<file path="config.mk">
export PLATFORM = asap7
export DESIGN_NAME = ddr_axi_memtest
export DESIGN_NICKNAME = d
export VERILOG_FILES = /design/src/rtl/ddr_axi_memtest.sv
export SDC_FILE = /design/constraint.sdc
export NUM_CORES = 1
export LEC_CHECK = 0
export ABC_AREA = 1
export BUFFER_PORTS_ARGS = -buffer_cell BUFx3_ASAP7_75t_R
export CAP_MARGIN = 20
export CORE_AREA = 1 1 24.8 15.6
export CORNER = TC
export CTS_CLUSTER_DIAMETER = 40
export CTS_CLUSTER_SIZE = 25
export DETAILED_ROUTE_END_ITERATION = 8
export DIE_AREA = 0 0 25.8 16.6
export PLACE_DENSITY = 0.76
export SYNTH_ARGS = -nofsm -noshare
export SYNTH_HDL_FRONTEND = slang
export SYNTH_SLANG_ARGS = --single-unit
</file>
<file path="constraint.sdc">
# times in ps, capacitances in fF
create_clock -name user_clk -period 507 [get_ports user_clk]
set_input_delay 25.35 -clock user_clk [delete_from_list [all_inputs] [get_ports user_clk]]
set_output_delay 25.35 -clock user_clk [all_outputs]
set_load 2 [all_outputs]
</file>
<file path="src/rtl/ddr_axi_memtest.sv">
// rtl/ddr_axi_memtest.sv - AXI4 write/read-back pattern memory tester for the DDR user port
// Optional error log enabled with `define DDR_MEMTEST_ERRLOG_EN.
module ddr_axi_memtest #(
  parameter int unsigned ID_WIDTH = 1,
  parameter int unsigned BEATS    = 8,
  parameter int unsigned TXN_ID   = 0
) (
  input  logic                user_clk,
  input  logic                user_rst,
  input  logic                i_start,
  input  logic [26:0]         i_base,
  input  logic [15:0]         i_nbursts,
  input  logic [31:0]         i_seed,
  output logic                o_busy,
  output logic                o_done,
  output logic                o_pass,
  output logic [ID_WIDTH-1:0] o_awid,
  output logic [26:0]         o_awaddr,
  output logic [7:0]          o_awlen,
  output logic [3:0]          o_awsize,
  output logic [1:0]          o_awburst,
  output logic                o_awvalid,
  input  logic                i_awready,
  output logic [63:0]         o_wdata,
  output logic [7:0]          o_wstrb,
  output logic                o_wlast,
  output logic                o_wvalid,
  input  logic                i_wready,
  input  logic [ID_WIDTH-1:0] i_bid,
  input  logic [1:0]          i_bresp,
  input  logic                i_bvalid,
  output logic                o_bready,
  output logic [ID_WIDTH-1:0] o_arid,
  output logic [26:0]         o_araddr,
  output logic [7:0]          o_arlen,
  output logic [3:0]          o_arsize,
  output logic [1:0]          o_arburst,
  output logic                o_arvalid,
  input  logic                i_arready,
  input  logic [ID_WIDTH-1:0] i_rid,
  input  logic [63:0]         i_rdata,
  input  logic [1:0]          i_rresp,
  input  logic                i_rlast,
  input  logic                i_rvalid,
  output logic                o_rready
`ifdef DDR_MEMTEST_ERRLOG_EN
  ,
  output logic [15:0]         o_err_count,
  output logic [26:0]         o_err_addr
`endif
);

  typedef enum logic [2:0] {S_IDLE, S_WA, S_WD, S_WB, S_RA, S_RD, S_DONE} state_t;

  localparam logic [ID_WIDTH-1:0] ID          = ID_WIDTH'(TXN_ID);
  localparam logic [7:0]          LAST_BEAT   = 8'(BEATS - 1);
  localparam logic [26:0]         BURST_BYTES = 27'(BEATS * 8);

  state_t      state, state_n;
  logic [26:0] base_q, burst_addr, beat_addr;
  logic [15:0] nbursts_q, burst_cnt;
  logic [31:0] seed_q;
  logic [7:0]  beat;
  logic        fail_q, done_q, pass_q;
  logic        last_beat, last_burst, b_err, r_err;
  logic [63:0] exp_data;
  logic        unused_base;

  assign unused_base = ^i_base[2:0];

  // Pattern is a pure function of the beat address, so write and read sides share it.
  assign beat_addr  = burst_addr + {16'b0, beat, 3'b000};
  assign exp_data   = {seed_q ^ {5'b0, beat_addr}, {5'b0, beat_addr}};
  assign last_beat  = (beat == LAST_BEAT);
  assign last_burst = (burst_cnt == 16'(nbursts_q - 16'd1));
  assign b_err      = (i_bresp != 2'b00) || (i_bid != ID);
  assign r_err      = (i_rdata != exp_data) || (i_rresp != 2'b00) || (i_rid != ID) ||
                      (i_rlast != last_beat);

  assign o_awid    = ID;
  assign o_awaddr  = burst_addr;
  assign o_awlen   = LAST_BEAT;
  assign o_awsize  = 4'd3;
  assign o_awburst = 2'b01;
  assign o_wdata   = exp_data;
  assign o_wstrb   = 8'hFF;
  assign o_wlast   = (state == S_WD) && last_beat;
  assign o_arid    = ID;
  assign o_araddr  = burst_addr;
  assign o_arlen   = LAST_BEAT;
  assign o_arsize  = 4'd3;
  assign o_arburst = 2'b01;
  assign o_busy    = (state != S_IDLE) && (state != S_DONE);
  assign o_done    = done_q;
  assign o_pass    = pass_q;

  always_comb begin
    state_n   = state;
    o_awvalid = 1'b0;
    o_wvalid  = 1'b0;
    o_bready  = 1'b0;
    o_arvalid = 1'b0;
    o_rready  = 1'b0;
    case (state)
      S_IDLE: if (i_start) state_n = (i_nbursts == 16'd0) ? S_DONE : S_WA;
      S_WA: begin
        o_awvalid = 1'b1;
        if (i_awready) state_n = S_WD;
      end
      S_WD: begin
        o_wvalid = 1'b1;
        if (i_wready && last_beat) state_n = S_WB;
      end
      S_WB: begin
        o_bready = 1'b1;
        if (i_bvalid) state_n = last_burst ? S_RA : S_WA;
      end
      S_RA: begin
        o_arvalid = 1'b1;
        if (i_arready) state_n = S_RD;
      end
      S_RD: begin
        o_rready = 1'b1;
        if (i_rvalid && last_beat) state_n = last_burst ? S_DONE : S_RA;
      end
      default: state_n = S_IDLE;
    endcase
  end

  always_ff @(posedge user_clk) begin
    if (user_rst) begin
      state      <= S_IDLE;
      base_q     <= '0;
      nbursts_q  <= '0;
      seed_q     <= '0;
      burst_addr <= '0;
      burst_cnt  <= '0;
      beat       <= '0;
      fail_q     <= 1'b0;
      done_q     <= 1'b0;
      pass_q     <= 1'b0;
    end else begin
      state <= state_n;
      case (state)
        S_IDLE: if (i_start) begin
          base_q     <= {i_base[26:3], 3'b000};
          burst_addr <= {i_base[26:3], 3'b000};
          nbursts_q  <= i_nbursts;
          seed_q     <= i_seed;
          burst_cnt  <= '0;
          beat       <= '0;
          fail_q     <= 1'b0;
          done_q     <= (i_nbursts == 16'd0);
          pass_q     <= (i_nbursts == 16'd0);
        end
        S_WD: if (i_wready) beat <= last_beat ? 8'd0 : beat + 8'd1;
        S_WB: if (i_bvalid) begin
          if (b_err) fail_q <= 1'b1;
          if (last_burst) begin
            burst_cnt  <= '0;
            burst_addr <= base_q;
          end else begin
            burst_cnt  <= burst_cnt + 16'd1;
            burst_addr <= burst_addr + BURST_BYTES;
          end
        end
        S_RD: if (i_rvalid) begin
          if (r_err) fail_q <= 1'b1;
          beat <= last_beat ? 8'd0 : beat + 8'd1;
          if (last_beat) begin
            if (last_burst) begin
              done_q <= 1'b1;
              pass_q <= !(fail_q || r_err);
            end else begin
              burst_cnt  <= burst_cnt + 16'd1;
              burst_addr <= burst_addr + BURST_BYTES;
            end
          end
        end
        default: ;
      endcase
    end
  end

`ifdef DDR_MEMTEST_ERRLOG_EN
  logic        log_ev;
  logic [26:0] log_addr;

  assign log_ev   = ((state == S_WB) && i_bvalid && b_err) || ((state == S_RD) && i_rvalid && r_err);
  assign log_addr = (state == S_WB) ? burst_addr : beat_addr;

  always_ff @(posedge user_clk) begin
    if (user_rst || ((state == S_IDLE) && i_start)) begin
      o_err_count <= '0;
      o_err_addr  <= '0;
    end else if (log_ev) begin
      if (o_err_count != 16'hFFFF) o_err_count <= o_err_count + 16'd1;
      if (o_err_count == 16'd0) o_err_addr <= log_addr;
    end
  end
`endif

endmodule

</file>
## After elaboration in Yosys (flattened, before gate mapping)

Cells that the tools add are included.

| operators by class | value |
|---|---|
| add/subtract/negate cells | 5 |
| $mul | 0 |
| div/mod/pow operators | 0 |
| order comparisons | 0 |
| equality and inequality tests | 23 |
| shift-type cells | 0 |
| muxes and demuxes | 49 |
| bitwise gates (word level) | 1 |
| reduce and logical (&&, ||, !) cells | 24 |

Operator list:

| operator | count |
|---|---|
| 27-bit 2-to-1 mux | 6 |
| 16-bit 2-to-1 mux | 6 |
| 27-bit one-hot mux with 3 select lines | 1 |
| 64-bit inequality test | 1 |
| 16-bit one-hot mux with 3 select lines | 1 |
| 8-bit 2-to-1 mux | 4 |
| 32-bit by 27-bit bitwise XOR with 32-bit output | 1 |
| 27-bit by 11-bit adder with 27-bit output | 1 |
| 27-bit by 7-bit adder with 27-bit output (second input constant) | 1 |
| 3-bit 2-to-1 mux | 8 |
| 2-bit inequality test (second input constant) | 12 |
| 8-bit one-hot mux with 3 select lines | 1 |
| 3-bit one-hot mux with 6 select lines | 1 |
| 6-bit AND reduction | 3 |
| 1-bit 2-to-1 mux | 17 |
| 16-bit by 1-bit adder with 16-bit output (second input constant) | 1 |
| 16-bit == test | 1 |
| 16-bit logical NOT | 1 |
| 16-bit by 1-bit subtractor with 16-bit output (second input constant) | 1 |
| 3-bit nonzero test | 3 |
| 8-bit by 1-bit adder with 8-bit output (second input constant) | 1 |
| 8-bit by 3-bit == test with 1-bit output (second input constant) | 1 |
| 3-bit by 2-bit == test with 1-bit output (second input constant) | 2 |
| 3-bit == test (second input constant) | 2 |
| 15 further kinds | 25 |

| storage, ports and cells | value |
|---|---|
| flip-flop bits (word level) | 129 |
| bits in latches | 0 |
| bits in writable memories | 0 |
| ROM bits | 0 |
| input bits | 154 |
| output and inout bits | 165 |
| logic and storage cells | 112 |
| memories | 0 |

## Longest topological paths before layout

Gate-level depths: netlist of run 1.

| depth | value |
|---|---|
| word-level depth | 12 |
| gate-level depth with buffers | 20 |
| mapped depth without buffers | 19 |

## Worst setup path before layout of run 1

Ideal clock, no wire load.

| timing path | value |
|---|---|
| path kind | register to register |
| start point | register beat[1] |
| end point | register pass_q (netlist: o_pass) |
| library setup time | 20.9 ps |
| arrival time | 493.6 ps |
| data required time | 486.1 ps |
| slack | -7.5 ps |
| stages on the path, launching flop included | 20 |
| path buffers | 1 |
| period minus slack after synthesis | 514.5 ps |
| cell sequence | DFFHQNx1 -> INVx1 -> FAx1 -> INVx1 -> NAND2x1 -> AOI21x1 -> AOI21x1 -> BUFx3 -> NOR2x2 -> NAND3x1 -> NOR2x2 -> NOR2x1 -> OAI21x1 -> AOI21x1 -> NOR2x1 -> NOR2x1 -> NAND2x1 -> NOR2x1 -> AOI21x1 -> AOI21x1 |

| on the way | value |
|---|---|
| cells in the longest elaborated chain, start to end | 12 |
| elaborated cells between the ends (all ways) | 16 |
| those cells by class | add/sub: 1; eq/ne: 4; mux: 4; bitwise: 1; reduce/logical: 6 |

Ends and longest elaborated chain:

| element | RTL line | text |
|---|---|---|
| from (decl) | 63 | `logic [7:0] beat;` |
| from (signal assigned) | 156 | `S_WD: if (i_wready) beat <= last_beat ? 8'd0 : beat + 8'd1;` |
| from (signal assigned) | 169 | `beat <= last_beat ? 8'd0 : beat + 8'd1;` |
| 27-bit by 11-bit adder with 27-bit output | 72 | `assign beat_addr = burst_addr + {16'b0, beat, 3'b000};` |
| 32-bit by 27-bit bitwise XOR with 32-bit output | 73 | `assign exp_data = {seed_q ^ {5'b0, beat_addr}, {5'b0, beat_addr}};` |
| 64-bit inequality test | 77 | `assign r_err = (i_rdata != exp_data) \|\| (i_rresp != 2'b00) \|\| (i_rid != ID) \|\|` |
| 1-bit logical OR (3 in series) | 77 |  |
| 1-bit logical OR | 173 | `pass_q <= !(fail_q \|\| r_err);` |
| 1-bit logical NOT | 173 |  |
| 1-bit 2-to-1 mux | 171 | `if (last_burst) begin` |
| 1-bit 2-to-1 mux | 170 | `if (last_beat) begin` |
| 1-bit 2-to-1 mux | 167 | `S_RD: if (i_rvalid) begin` |
| 1-bit one-hot mux with 2 select lines | 144 | `case (state)` |
| to (signal assigned) | 154 | `pass_q <= (i_nbursts == 16'd0);` |
| to (signal assigned) | 173 |  |
| to (decl) | 64 | `logic fail_q, done_q, pass_q;` |

Several ways; a longest one is shown, not always the timed one. The select of a mux whose other input is x is not followed.
A chain may end at the register's enable or synchronous reset.

## Final worst setup path of run 1

| timing path | value |
|---|---|
| start point | register burst_addr[3] (netlist: o_araddr[3]) |
| end point | register pass_q (netlist: o_pass) |

| on the way | value |
|---|---|
| cells in the longest elaborated chain, start to end | 12 |

Ends and longest elaborated chain:

| element | RTL line | text |
|---|---|---|
| from (decl) | 60 | `logic [26:0] base_q, burst_addr, beat_addr;` |
| from (signal assigned) | 147 | `burst_addr <= {i_base[26:3], 3'b000};` |
| from (signal assigned) | 161 | `burst_addr <= base_q;` |
| from (signal assigned) | 164 | `burst_addr <= burst_addr + BURST_BYTES;` |
| 27-bit by 11-bit adder with 27-bit output (*) | 72 |  |
| 32-bit by 27-bit bitwise XOR with 32-bit output | 73 |  |
| 64-bit inequality test (*) | 77 |  |
| 1-bit logical OR (*) (3 in series) | 77 |  |
| 1-bit logical OR (*) | 173 |  |
| 1-bit logical NOT (*) | 173 |  |
| 1-bit 2-to-1 mux (*) | 171 |  |
| 1-bit 2-to-1 mux (*) | 170 |  |
| 1-bit 2-to-1 mux (*) | 167 |  |
| 1-bit one-hot mux with 2 select lines (*) | 144 |  |

Every way passes the cells marked *; elsewhere a longest branch is shown, timed or not. The select of a mux whose other input is x is not followed.

==> results.sh, run 1 <==
export IMPL_status="complete, no violations"
export IMPL_reg2reg_setup_slack_ps=13
export IMPL_grt_pass1_wl_um=6630
export IMPL_hpwl_um=3320
export IMPL_required_ps=575
export IMPL_drt_iter0_drc=248
export IMPL_drt_wl_total_um=4350
export IMPL_ys_seq_elements=126
export IMPL_die_h_um=16.6
export IMPL_p_per_area_nw_per_um2=12700
export IMPL_root_buffer="BUFx8"
export IMPL_final_area_sq_um=214
export IMPL_hold_path_endpoint="o_araddr[25]$_SDFFE_PP0P_"
export IMPL_netlist_area_sq_um=172
export IMPL_place_congestion=0.586
export IMPL_insertion_delay_ps=79
export IMPL_die_x_um=25.8
export IMPL_holdCritPathClass="primary input to register"
export IMPL_fmax_mhz=2020
export IMPL_cts_path_max_buffers=2
export IMPL_finalPower_mw=2.71
export IMPL_cts_sinks=126
export IMPL_dieArea_sq_um=428
export IMPL_route_detailed_wl_per_inst_um=2.13
export IMPL_syn_area_per_cell_sq_um=0.113
export IMPL_postRouteAntennaNets=0
export IMPL_clk_pin_slew_ps=12
export IMPL_core_area_sq_um=340
export IMPL_synthTopCellsByCount="NAND2x1, INVx1, NOR2x1, BUFx2, OAI21x1"
export IMPL_synth_top_area_share_pct=21.4
export IMPL_syn_to_final_growth_pct=24.8
export IMPL_io_buffers=263
export IMPL_fin_hold_ws_ps=6.01
export IMPL_num_rows=53
export IMPL_synth_cell_types=35
export IMPL_synthTopCellsByArea="DFFHQNx1, NAND2x1, OAI21x1"
export IMPL_grt_ovfl_total=0
export IMPL_cts_made_buffers=17
export IMPL_crit_path_end_kind="register"
export IMPL_slew_headroom_pct=47.3
export IMPL_p_clk_share_pct=15.8
export IMPL_comb_power_share_pct=62.5
export IMPL_r2r_cells=19
export IMPL_vias=14500
export IMPL_p_leak_nw=195
export IMPL_finalCriticalPeriod_ps=494
export IMPL_cts_tree="done"
export IMPL_grt_pass1_vias=13300
export IMPL_initial_core_util_pct=50.5
export IMPL_crit_arrival_ps=562
export IMPL_synth_top_flop_cell="DFFHQNx1"
export IMPL_drc=0
export IMPL_synth_top_cell_by_area="DFFHQNx1"
export IMPL_p_sw_mw=1.21
export IMPL_fin_crit_sh_pct=97.5
export IMPL_path_class="register to register"
export IMPL_setup_slack_ps=12.6
export IMPL_placed_cell_area_sq_um=192
export IMPL_finalHoldViolCount=0
export IMPL_syn_inst=1527
export IMPL_routed_via_density=7.10
export IMPL_reg2reg_from="o_araddr[3]$_SDFFE_PP0P_"
export IMPL_worstHoldPathCells=6
export IMPL_hp_start="i_base[25]"
export IMPL_yosysMostFrequentCell="NAND2x1"
export IMPL_setup_violations_final=0
export IMPL_reg2reg_to="o_pass$_SDFFE_PP0P_"
export IMPL_cts_max_level=4
export IMPL_grt_max_degree=76
export IMPL_p_seq_share_pct=21.7
export IMPL_worst_slew_pin_slew_ps=169
export IMPL_start_kind="register"
export IMPL_ir_drop_v=0.00394
export IMPL_switching_share_pct=44.6
export IMPL_cap_violations=0
export IMPL_ys_seq_area_share_pct=21.4
export IMPL_synth_warnings=1
export IMPL_num_antenna_cells=0
export IMPL_synthArstFlopShare_pct=0
export IMPL_fin_skew_ps=7.06
export IMPL_drive_gt1_share_pct=38.0
export IMPL_drt_pass1_iterations=4
export IMPL_boundaryPins=319
export IMPL_crit_path_max_fanout=6
export IMPL_slew_viol_final=0
export IMPL_pre_cts_slack_ps=-25.3
export IMPL_intPower_mw=1.50
export IMPL_layout_nets=2076
export IMPL_utilization_pct=63.1
export IMPL_grtUsageTotal_pct=11.9
-- how the worst max path moves through the flow --
stage | from | end | slack [ps] | cells after the start
3_5_place_dp | o_araddr[3]$_SDFFE_PP0P_ | o_pass$_SDFFE_PP0P_ | -25 | 18
3_3_place_gp | o_araddr[3]$_SDFFE_PP0P_ | o_pass$_SDFFE_PP0P_ | -17 | 18
4_1_cts | o_araddr[4]$_SDFFE_PP0P_ | o_wdata[58] | -5 | 13
5_1_grt | nbursts_q[3]$_SDFFE_PP0P_ | o_araddr[9]$_SDFFE_PP0P_ | -4 | 19
6_report | o_araddr[3]$_SDFFE_PP0P_ | o_pass$_SDFFE_PP0P_ | 13 | 19
2_1_floorplan | o_araddr[4]$_SDFFE_PP0P_ | o_pass$_SDFFE_PP0P_ | 0.5 | 20
-- registers in the layout, summed over array words and instances (netlist names) --
register   count
beat           8
state          3
fail_q         1
nbursts_q     16
seed_q        32
o_pass         1
o_done         1
base_q        24
o_araddr      24
burst_cnt     16
-- worst max-delay path, cell delays in order (launching register included) --
cell and delay, ps:
DFFHQNx1 56, NOR2x1 21, FAx1 32, INVx1 21, NAND2x1 18, AOI21x1 22, AOI21x1 36, NOR2x2 34
BUFx3 28, NAND2x1 16, NAND2x1 21, AO21x2 36, NAND2x1 16, NOR2x1 17, NAND2x1 17, NOR3x1 19
NAND2x1 23, NOR2x1 16, AOI21x1 16, AOI21x1 11
-- timing repair --
item	in CTS	in global routing
hold buffers	144	0
setup buffers	4	33
gates cloned	0	3
pin swaps	4	14
endpoints found under the setup margin	38	44
resized for setup	4	20
endpoints found under the hold margin	96	0
-- kinds of logic after synthesis --
kind of cell / share of synthesized area (%)
AO/OA/AOI/OAI: 27.4
XOR/XNOR: 6.25
adder cells (fa/ha/maj): 0.119
buffers and inverters: 11.4
flip-flops: 21.4
other: 0.0509
AND/OR/NAND/NOR: 33.4
-- per-layer routing --
layer	vias up	global-route usage (%)	routed length (um)
M7	-	0	0
M6	0	0	0
M3	1033	21.6	1930
M2	7600	28.9	1710
M1	5603	-	-
M4	245	3.99	496
M5	0	4.08	211
-- cells in the final DEF, fill, tap and decap left out, types with 13 or more instances in the layout --
cell type,count
DFFHQNx1,123
BUFx16f,16
TIELOx1,32
INVx1,180
NOR2x1,170
OA211x2,79
OAI21x1,148
AND3x1,37
NOR3x1,31
XNOR2x2,21
BUFx3,321
XOR2x2,46
TIEHIx1,20
AND2x2,36
NAND2x1,236
BUFx6f,13
BUFx2,148
NAND3x1,31
AO21x1,20
AOI21x1,146
-- area by class of cell --
class	count	area, sq um
Multi-Input combinational cell	1058	116
Timing Repair Buffer	481	40.9
Sequential cell	126	36.8
Tie cell	52	2.27
Clock inverter	2	0.146
Clock buffer	29	7.06
Tap cell	106	3.09
Inverter	185	8.16
Fill cell	1737	126
-- power groups by stage --
stage | Sequential, mW | Clock, mW | Combinational (mW)
3_5_place_dp | 0.594 | 0 | 1.58
5_1_grt | 0.596 | 0.443 | 1.77
4_1_cts | 0.587 | 0.432 | 1.61
2_1_floorplan | 0.559 | 0 | 1.29
3_3_place_gp | 0.593 | 0 | 1.57
6_report | 0.588 | 0.430 | 1.70
-- per-stage QoR --
| step | std cells | TNS, ps |
|---|---|---|
| after floorplan | 1577 | 0 |
| after global placement | 1824 | -31.8 |
| after detailed placement | 1824 | -66.0 |
| after CTS | 2003 | -4.67 |
| after global routing | 2039 | -27.6 |
| final | 2039 | 0 |
Power figures use the tool's default switching activity.
==> inputs of run 2 (changes only) <==
Settings changed: ABC_AREA 1 to not set, CORE_AREA 1 1 24.8 15.6 to 1 1 13.4 25.9, DIE_AREA 0 0 25.8 16.6 to 0 0 14.4 26.9, PLACE_DENSITY 0.76 to 0.75, REMOVE_ABC_BUFFERS set to 1.
==> run 2 against run 1 <==
Net effect:
- via count fell by 14%
- synthesized cell count down 21%
- fmax hardly changed
- critical path depth is 7 lower
- sequential share of layout area is 2.4 points higher
- power decreased by 16%
==> results.sh, run 2 <==
export IMPL_status="complete, no violations"
export IMPL_drc=0
export IMPL_cts_path_max_buffers=2
export IMPL_drt_wl_total_um=4160
export IMPL_syn_to_final_growth_pct=27.6
export IMPL_cts_sinks=126
export IMPL_switching_share_pct=37.5
export IMPL_final_common_cell="BUFx3"
export IMPL_ys_seq_elements=126
export IMPL_vias=12400
export IMPL_synth_top_area_share_pct=24.9
export IMPL_drt_iter0_drc=228
export IMPL_regArea_sq_um=36.7
export IMPL_syn_inst=1201
export IMPL_layout_common_cells="BUFx3, BUFx2, DFFHQNx1, OA211x2, XNOR2x2"
export IMPL_drt_pass1_iterations=4
export IMPL_num_rows=91
export IMPL_fin_crit_sh_pct=97.5
export IMPL_path_class="register to register"
export IMPL_ir_drop_v=0.00348
export IMPL_grt_pass1_vias=12100
export IMPL_finalCriticalPeriod_ps=494
export IMPL_intPower_mw=1.42
export IMPL_hpwl_um=3240
export IMPL_p_leak_nw=177
export IMPL_worst_slew_pin_slew_ps=259
export IMPL_drive_gt1_share_pct=55.2
export IMPL_place_congestion=0.607
export IMPL_boundaryPins=319
export IMPL_initial_core_util_pct=48.6
export IMPL_slew_viol_final=0
export IMPL_crit_path_end_kind="register"
export IMPL_p_per_area_nw_per_um2=12100
export IMPL_layout_nets=1713
export IMPL_top_register="seed_q"
export IMPL_root_buffer="BUFx8"
export IMPL_grt_pass1_wl_um=6260
export IMPL_synthArstFlopShare_pct=0
export IMPL_cap_violations=0
export IMPL_holdCritPathClass="primary input to register"
export IMPL_crit_path_max_fanout=6
export IMPL_route_detailed_wl_per_inst_um=2.37
export IMPL_dieArea_sq_um=387
export IMPL_fin_skew_ps=9.72
export IMPL_postRouteAntennaNets=0
export IMPL_clk_pin_slew_ps=13
export IMPL_comb_power_share_pct=57.4
export IMPL_setup_violations_final=0
export IMPL_synth_top_cell_by_area="DFFHQNx1"
export IMPL_slew_headroom_pct=19.0
export IMPL_grt_max_degree=90
export IMPL_finalPower_mw=2.27
export IMPL_num_antenna_cells=0
export IMPL_pre_cts_slack_ps=-9.24
export IMPL_cts_max_level=4
export IMPL_cts_made_buffers=17
export IMPL_crit_arrival_ps=558
export IMPL_start_kind="register"
export IMPL_required_ps=571
export IMPL_grt_ovfl_total=0
export IMPL_grtUsageTotal_pct=12.8
export IMPL_p_sw_mw=0.854
export IMPL_io_buffers=263
export IMPL_core_area_sq_um=304
export IMPL_setup_slack_ps=12.8
export IMPL_nFillCells=1632
export IMPL_synthTopCellsByCount="BUFx2, DFFHQNx1, OA211x2, XNOR2x2, NAND2x1"
export IMPL_largest_register_ffs=32
export IMPL_ys_seq_area_share_pct=24.9
export IMPL_die_h_um=26.9
export IMPL_p_clk_share_pct=19.6
export IMPL_synth_warnings=1
export IMPL_multiInputGateArea_sq_um=94.5
export IMPL_yosysMostFrequentCell="BUFx2"
export IMPL_insertion_delay_ps=83
export IMPL_synth_top_flop_cell="DFFHQNx1"
export IMPL_die_x_um=14.4
export IMPL_p_seq_share_pct=23.0
export IMPL_cts_tree="done"
export IMPL_finalHoldViolCount=0
export IMPL_routed_via_density=7.07
export IMPL_synthTopCellsByArea="DFFHQNx1, XNOR2x2, OA211x2"
export IMPL_synth_cell_types=45
export IMPL_netlist_area_sq_um=148
export IMPL_fmax_mhz=2020
export IMPL_syn_area_per_cell_sq_um=0.123
## run 2: cell types whose count changed after synthesis, moves of 88 or more
cell | previous run | this run
INVx1 | 184 | 78
AOI21x1 | 146 | 14
OAI21x1 | 148 | 38
NOR2x1 | 174 | 36
NAND2x1 | 238 | 88
XNOR2x2 | 21 | 109
## run 2: cell type report
cell class | count | area share, %
Timing Repair Buffer | 458 | 20.3
Inverter | 80 | 1.88
Multi-Input combinational cell | 823 | 50.2
Tap cell | 182 | 2.82
Sequential cell | 126 | 19.5
Tie cell | 52 | 1.21
Clock inverter | 8 | 0.519
Clock buffer | 24 | 3.58
## run 2: metal layers
| layer | global-route usage, % | vias up | wire length (um) |
|---|---|---|---|
| M6 | 0 | 0 | 0 |
| M2 | 22.1 | 6583 | 1230 |
| M1 | - | 4806 | - |
| M3 | 29.4 | 806 | 2250 |
| M7 | 0 | - | 0 |
| M4 | 3.93 | 204 | 382 |
| M5 | 6.56 | 0 | 297 |
## run 2: through the flow
stage / utilization (%) / hold slack [ps] / setup TNS, ps / instances / instance area (sq um)
floorplan: - / 20.1 / -7718 / 1081 / 137
global placement: 56.1 / 59.7 / -3.60 / 1583 / 170
detailed placement: 56.1 / 59.9 / -9.24 / 1583 / 170
CTS: 61.8 / 5.98 / 0 / 1748 / 188
global route: 62.0 / 5.42 / -4.44 / 1753 / 188
finish: 62.0 / 8.45 / 0 / 1753 / 188
## run 2: repair_timing
| item | CTS | global route |
|---|---|---|
| pin swaps | 1 | 4 |
| setup buffers | 1 | 5 |
| hold buffers | 132 | 0 |
| setup endpoints to repair | 2 | 23 |
| endpoints found under the hold margin | 107 | 0 |
| gates resized for setup | 0 | 1 |
## run 2: critical path, cell delays in order, from the launching register on
cell      delay, ps
DFFHQNx1         52
INVx1            22
FAx1             28
MAJx2            35
AOI21x1          28
AOI211x1         50
OA211x2          57
XNOR2x2          33
AND5x1           41
AND4x1           33
AND5x1           45
AO32x1           30
AND2x2           20
## run 2: final timing paths
kind | startpoint | end | slack [ps] | cells past startpoint
worst max-delay path | beat[1]$_SDFFE_PP0P_ | o_pass$_SDFFE_PP0P_ | 13 | 12
worst min register to register | fail_q$_SDFFE_PP0P_ | fail_q$_SDFFE_PP0P_ | 61 | 1
worst min-delay path | i_nbursts[2] | nbursts_q[2]$_SDFFE_PP0P_ | 8 | 4
worst max register to register | beat[1]$_SDFFE_PP0P_ | o_pass$_SDFFE_PP0P_ | 13 | 12
## run 2: cell families (layout without fill, tap and decap cells)
logic type	Yosys count	after routing	share of synthesized area, %
AOI/OAI and AO/OA	299	299	24.0
xor gates and xnor gates	143	143	15.6
adders and majority gates	2	2	0.227
buffers and inverters	250	570	11.0
DFF	126	126	24.9
other	2	52	0.0593
and+or+nand+nor	379	379	24.2
## run 2: power groups by stage
stage          Sequential [mW]  Combinational, mW  Clock, mW
6_report                 0.524               1.30      0.445
5_1_grt                  0.529               1.36      0.456
4_1_cts                  0.524               1.30      0.447
3_5_place_dp             0.533               1.28          0
3_3_place_gp             0.531               1.27          0
2_1_floorplan            0.552              0.899          0
==> inputs of run 3 (changes only) <==
Settings changed: ABC_AREA set to 1, CORE_AREA 1 1 13.4 25.9 to 1 1 14.1 27.3, DIE_AREA 0 0 14.4 26.9 to 0 0 15.1 28.3, PLACE_DENSITY 0.75 to 0.76.
==> run 3 against run 2 <==
Net effect:
- non-clock buffer count is 1 higher
- global-route usage down 1.6 points
- register-to-register slack better by 3 ps
- flip-flop and latch count unchanged
- largest cell class unchanged
==> results.sh, run 3 (synthesis gave the netlist of run 1 again) <==
export IMPL_status="complete, no violations"
export IMPL_p_leak_nw=192
export IMPL_grt_pass1_wl_um=6280
export IMPL_reg2reg_to="o_araddr[19]$_SDFFE_PP0P_"
export IMPL_core_area_sq_um=342
export IMPL_drt_iter0_drc=167
export IMPL_finalPower_mw=2.71
export IMPL_cap_violations=0
export IMPL_setup_slack_ps=15.5
export IMPL_fin_hold_ws_ps=1.51
export IMPL_cts_max_level=4
export IMPL_path_class="register to register"
export IMPL_crit_path_end_kind="register"
export IMPL_grt_ovfl_total=0
export IMPL_switching_share_pct=44.4
export IMPL_die_x_um=15.1
export IMPL_drive_gt1_share_pct=37.1
export IMPL_crit_arrival_ps=549
export IMPL_setup_tns_ps=0
export IMPL_finalCriticalPeriod_ps=492
export IMPL_cts_tree="done"
export IMPL_hp_start="user_rst"
export IMPL_num_antenna_cells=0
export IMPL_vias=13700
export IMPL_largest_register_ffs=32
export IMPL_pre_cts_slack_ps=2.33
export IMPL_slew_viol_final=0
export IMPL_utilization_pct=63.2
export IMPL_p_seq_share_pct=21.8
export IMPL_postRouteAntennaNets=0
export IMPL_top_register="seed_q"
export IMPL_root_buffer="BUFx8"
export IMPL_grt_max_degree=146
export IMPL_io_buffers=263
export IMPL_clk_pin_slew_ps=14
export IMPL_ir_drop_v=0.00441
export IMPL_drc=0
export IMPL_final_common_cell="BUFx3"
export IMPL_cts_sinks=126
export IMPL_m4_length_um=515
export IMPL_hpwl_um=3050
export IMPL_fmax_mhz=2030
export IMPL_intPower_mw=1.50
export IMPL_comb_power_share_pct=60.4
export IMPL_syn_to_final_growth_pct=25.8
export IMPL_rsz0062_at_grt="yes"
export IMPL_cts_made_buffers=17
export IMPL_worst_slew_pin_slew_ps=293
export IMPL_r2r_cells=15
export IMPL_p_clk_share_pct=17.9
export IMPL_fin_skew_ps=8.92
export IMPL_grt_pass1_vias=12800
export IMPL_endpoint="o_araddr[19]$_SDFFE_PP0P_"
export IMPL_worstHoldPathCells=2
export IMPL_finalHoldViolCount=0
export IMPL_layout_nets=2054
export IMPL_drt_wl_total_um=3990
export IMPL_die_h_um=28.3
export IMPL_initial_core_util_pct=50.2
export IMPL_required_ps=565
export IMPL_reg2reg_setup_slack_ps=15
export IMPL_p_per_area_nw_per_um2=12500
export IMPL_start_kind="register"
export IMPL_setup_violations_final=0
export IMPL_routed_via_density=6.51
export IMPL_crit_path_max_fanout=26
export IMPL_holdCritPathClass="primary input to register"
export IMPL_wl_m3_um=1880
export IMPL_num_rows=97
export IMPL_route_detailed_wl_per_inst_um=1.90
export IMPL_dieArea_sq_um=427
export IMPL_insertion_delay_ps=82
export IMPL_drt_pass1_iterations=4
export IMPL_p_sw_mw=1.20
export IMPL_slew_headroom_pct=8.39
export IMPL_place_congestion=0.597
export IMPL_layout_common_cells="BUFx3, NAND2x1, INVx1, NOR2x1, OAI21x1"
export IMPL_crit_path_start="nbursts_q[0]$_SDFFE_PP0P_"
export IMPL_fin_crit_sh_pct=96.9
export IMPL_grtUsageTotal_pct=11.3
export IMPL_reg2reg_from="nbursts_q[0]$_SDFFE_PP0P_"
export IMPL_m2_length_um=1520
export IMPL_cts_path_max_buffers=2
export IMPL_boundaryPins=319
==> run 3: cell types whose count changed in the layout (fill, tap and decap cells not counted), sizes merged, moves of 29 or more <==
cell and delta:
NAND2 +155, AOI21 +132, OR3 -47, XNOR2 -91
NOR3 +29, OR2 -45, NOR2 +141, INV +104
OA211 -37, NAND3 +31, OAI21 +110
==> run 3: metal layers <==
layer	share of wire (%)	track usage (%)
M7	0	0
M6	0	0
M5	2.0	2.19
M4	13	4.39
M3	47	22.4
M2	38	26.1
==> run 3: repair_timing <==
item	in CTS	in global routing
cloned	0	1
setup buffers	1	11
gates resized for setup	4	17
endpoints found under the hold margin	96	0
hold buffers	144	0
pin swaps	0	2
endpoints found under the setup margin	29	44
==> run 3: worst max-delay path, stage by stage (launching register included) <==
cell and delay, ps:
DFFHQNx2 73, NAND2x2 24, NOR3x1 28, NAND3x2 35
NOR3x2 25, NAND2x2 24, NOR2x2 25, NAND3x1 24
XNOR2x2 34, INVx1 20, NAND3x1 26, OAI21x1 26
BUFx12 47, NOR2x1 21, OAI21x1 16, AOI21x1 13
==> run 3: layout make-up <==
type                            instances  area [sq um]
Tap cell                              194          5.66
Inverter                              185          8.18
Tie cell                               52          2.27
Sequential cell                       126          36.8
Clock buffer                           22          7.26
Timing Repair Buffer                  459          38.6
Clock inverter                          9          1.56
Fill cell                            1820           126
Multi-Input combinational cell       1058           116
==> run 3: how the worst min path moves through the flow <==
stage | end | slack, ps
global placement | fail_q$_SDFFE_PP0P_ | 56
finish | burst_cnt[12]$_SDFFE_PP0P_ | 2
floorplan | burst_cnt[12]$_SDFFE_PP0P_ | 20
CTS | burst_cnt[12]$_SDFFE_PP0P_ | 0.5
global route | burst_cnt[12]$_SDFFE_PP0P_ | 3
detailed placement | seed_q[3]$_SDFFE_PP0P_ | 60
==> run 3: power by group through the flow <==
| stage | Combinational [mW] | Clock, mW | Sequential, mW |
|---|---|---|---|
| after floorplan | 1.24 | 0 | 0.593 |
| after global placement | 1.56 | 0 | 0.596 |
| after detailed placement | 1.57 | 0 | 0.597 |
| after CTS | 1.60 | 0.487 | 0.589 |
| after global routing | 1.71 | 0.497 | 0.597 |
| final | 1.63 | 0.484 | 0.589 |
==> run 3: through the flow <==
stage | cells | cell area (sq um)
final | 2105 | 216
after global routing | 2105 | 216
after CTS | 2093 | 215
after detailed placement | 1917 | 195
after global placement | 1917 | 195
after floorplan | 1421 | 162
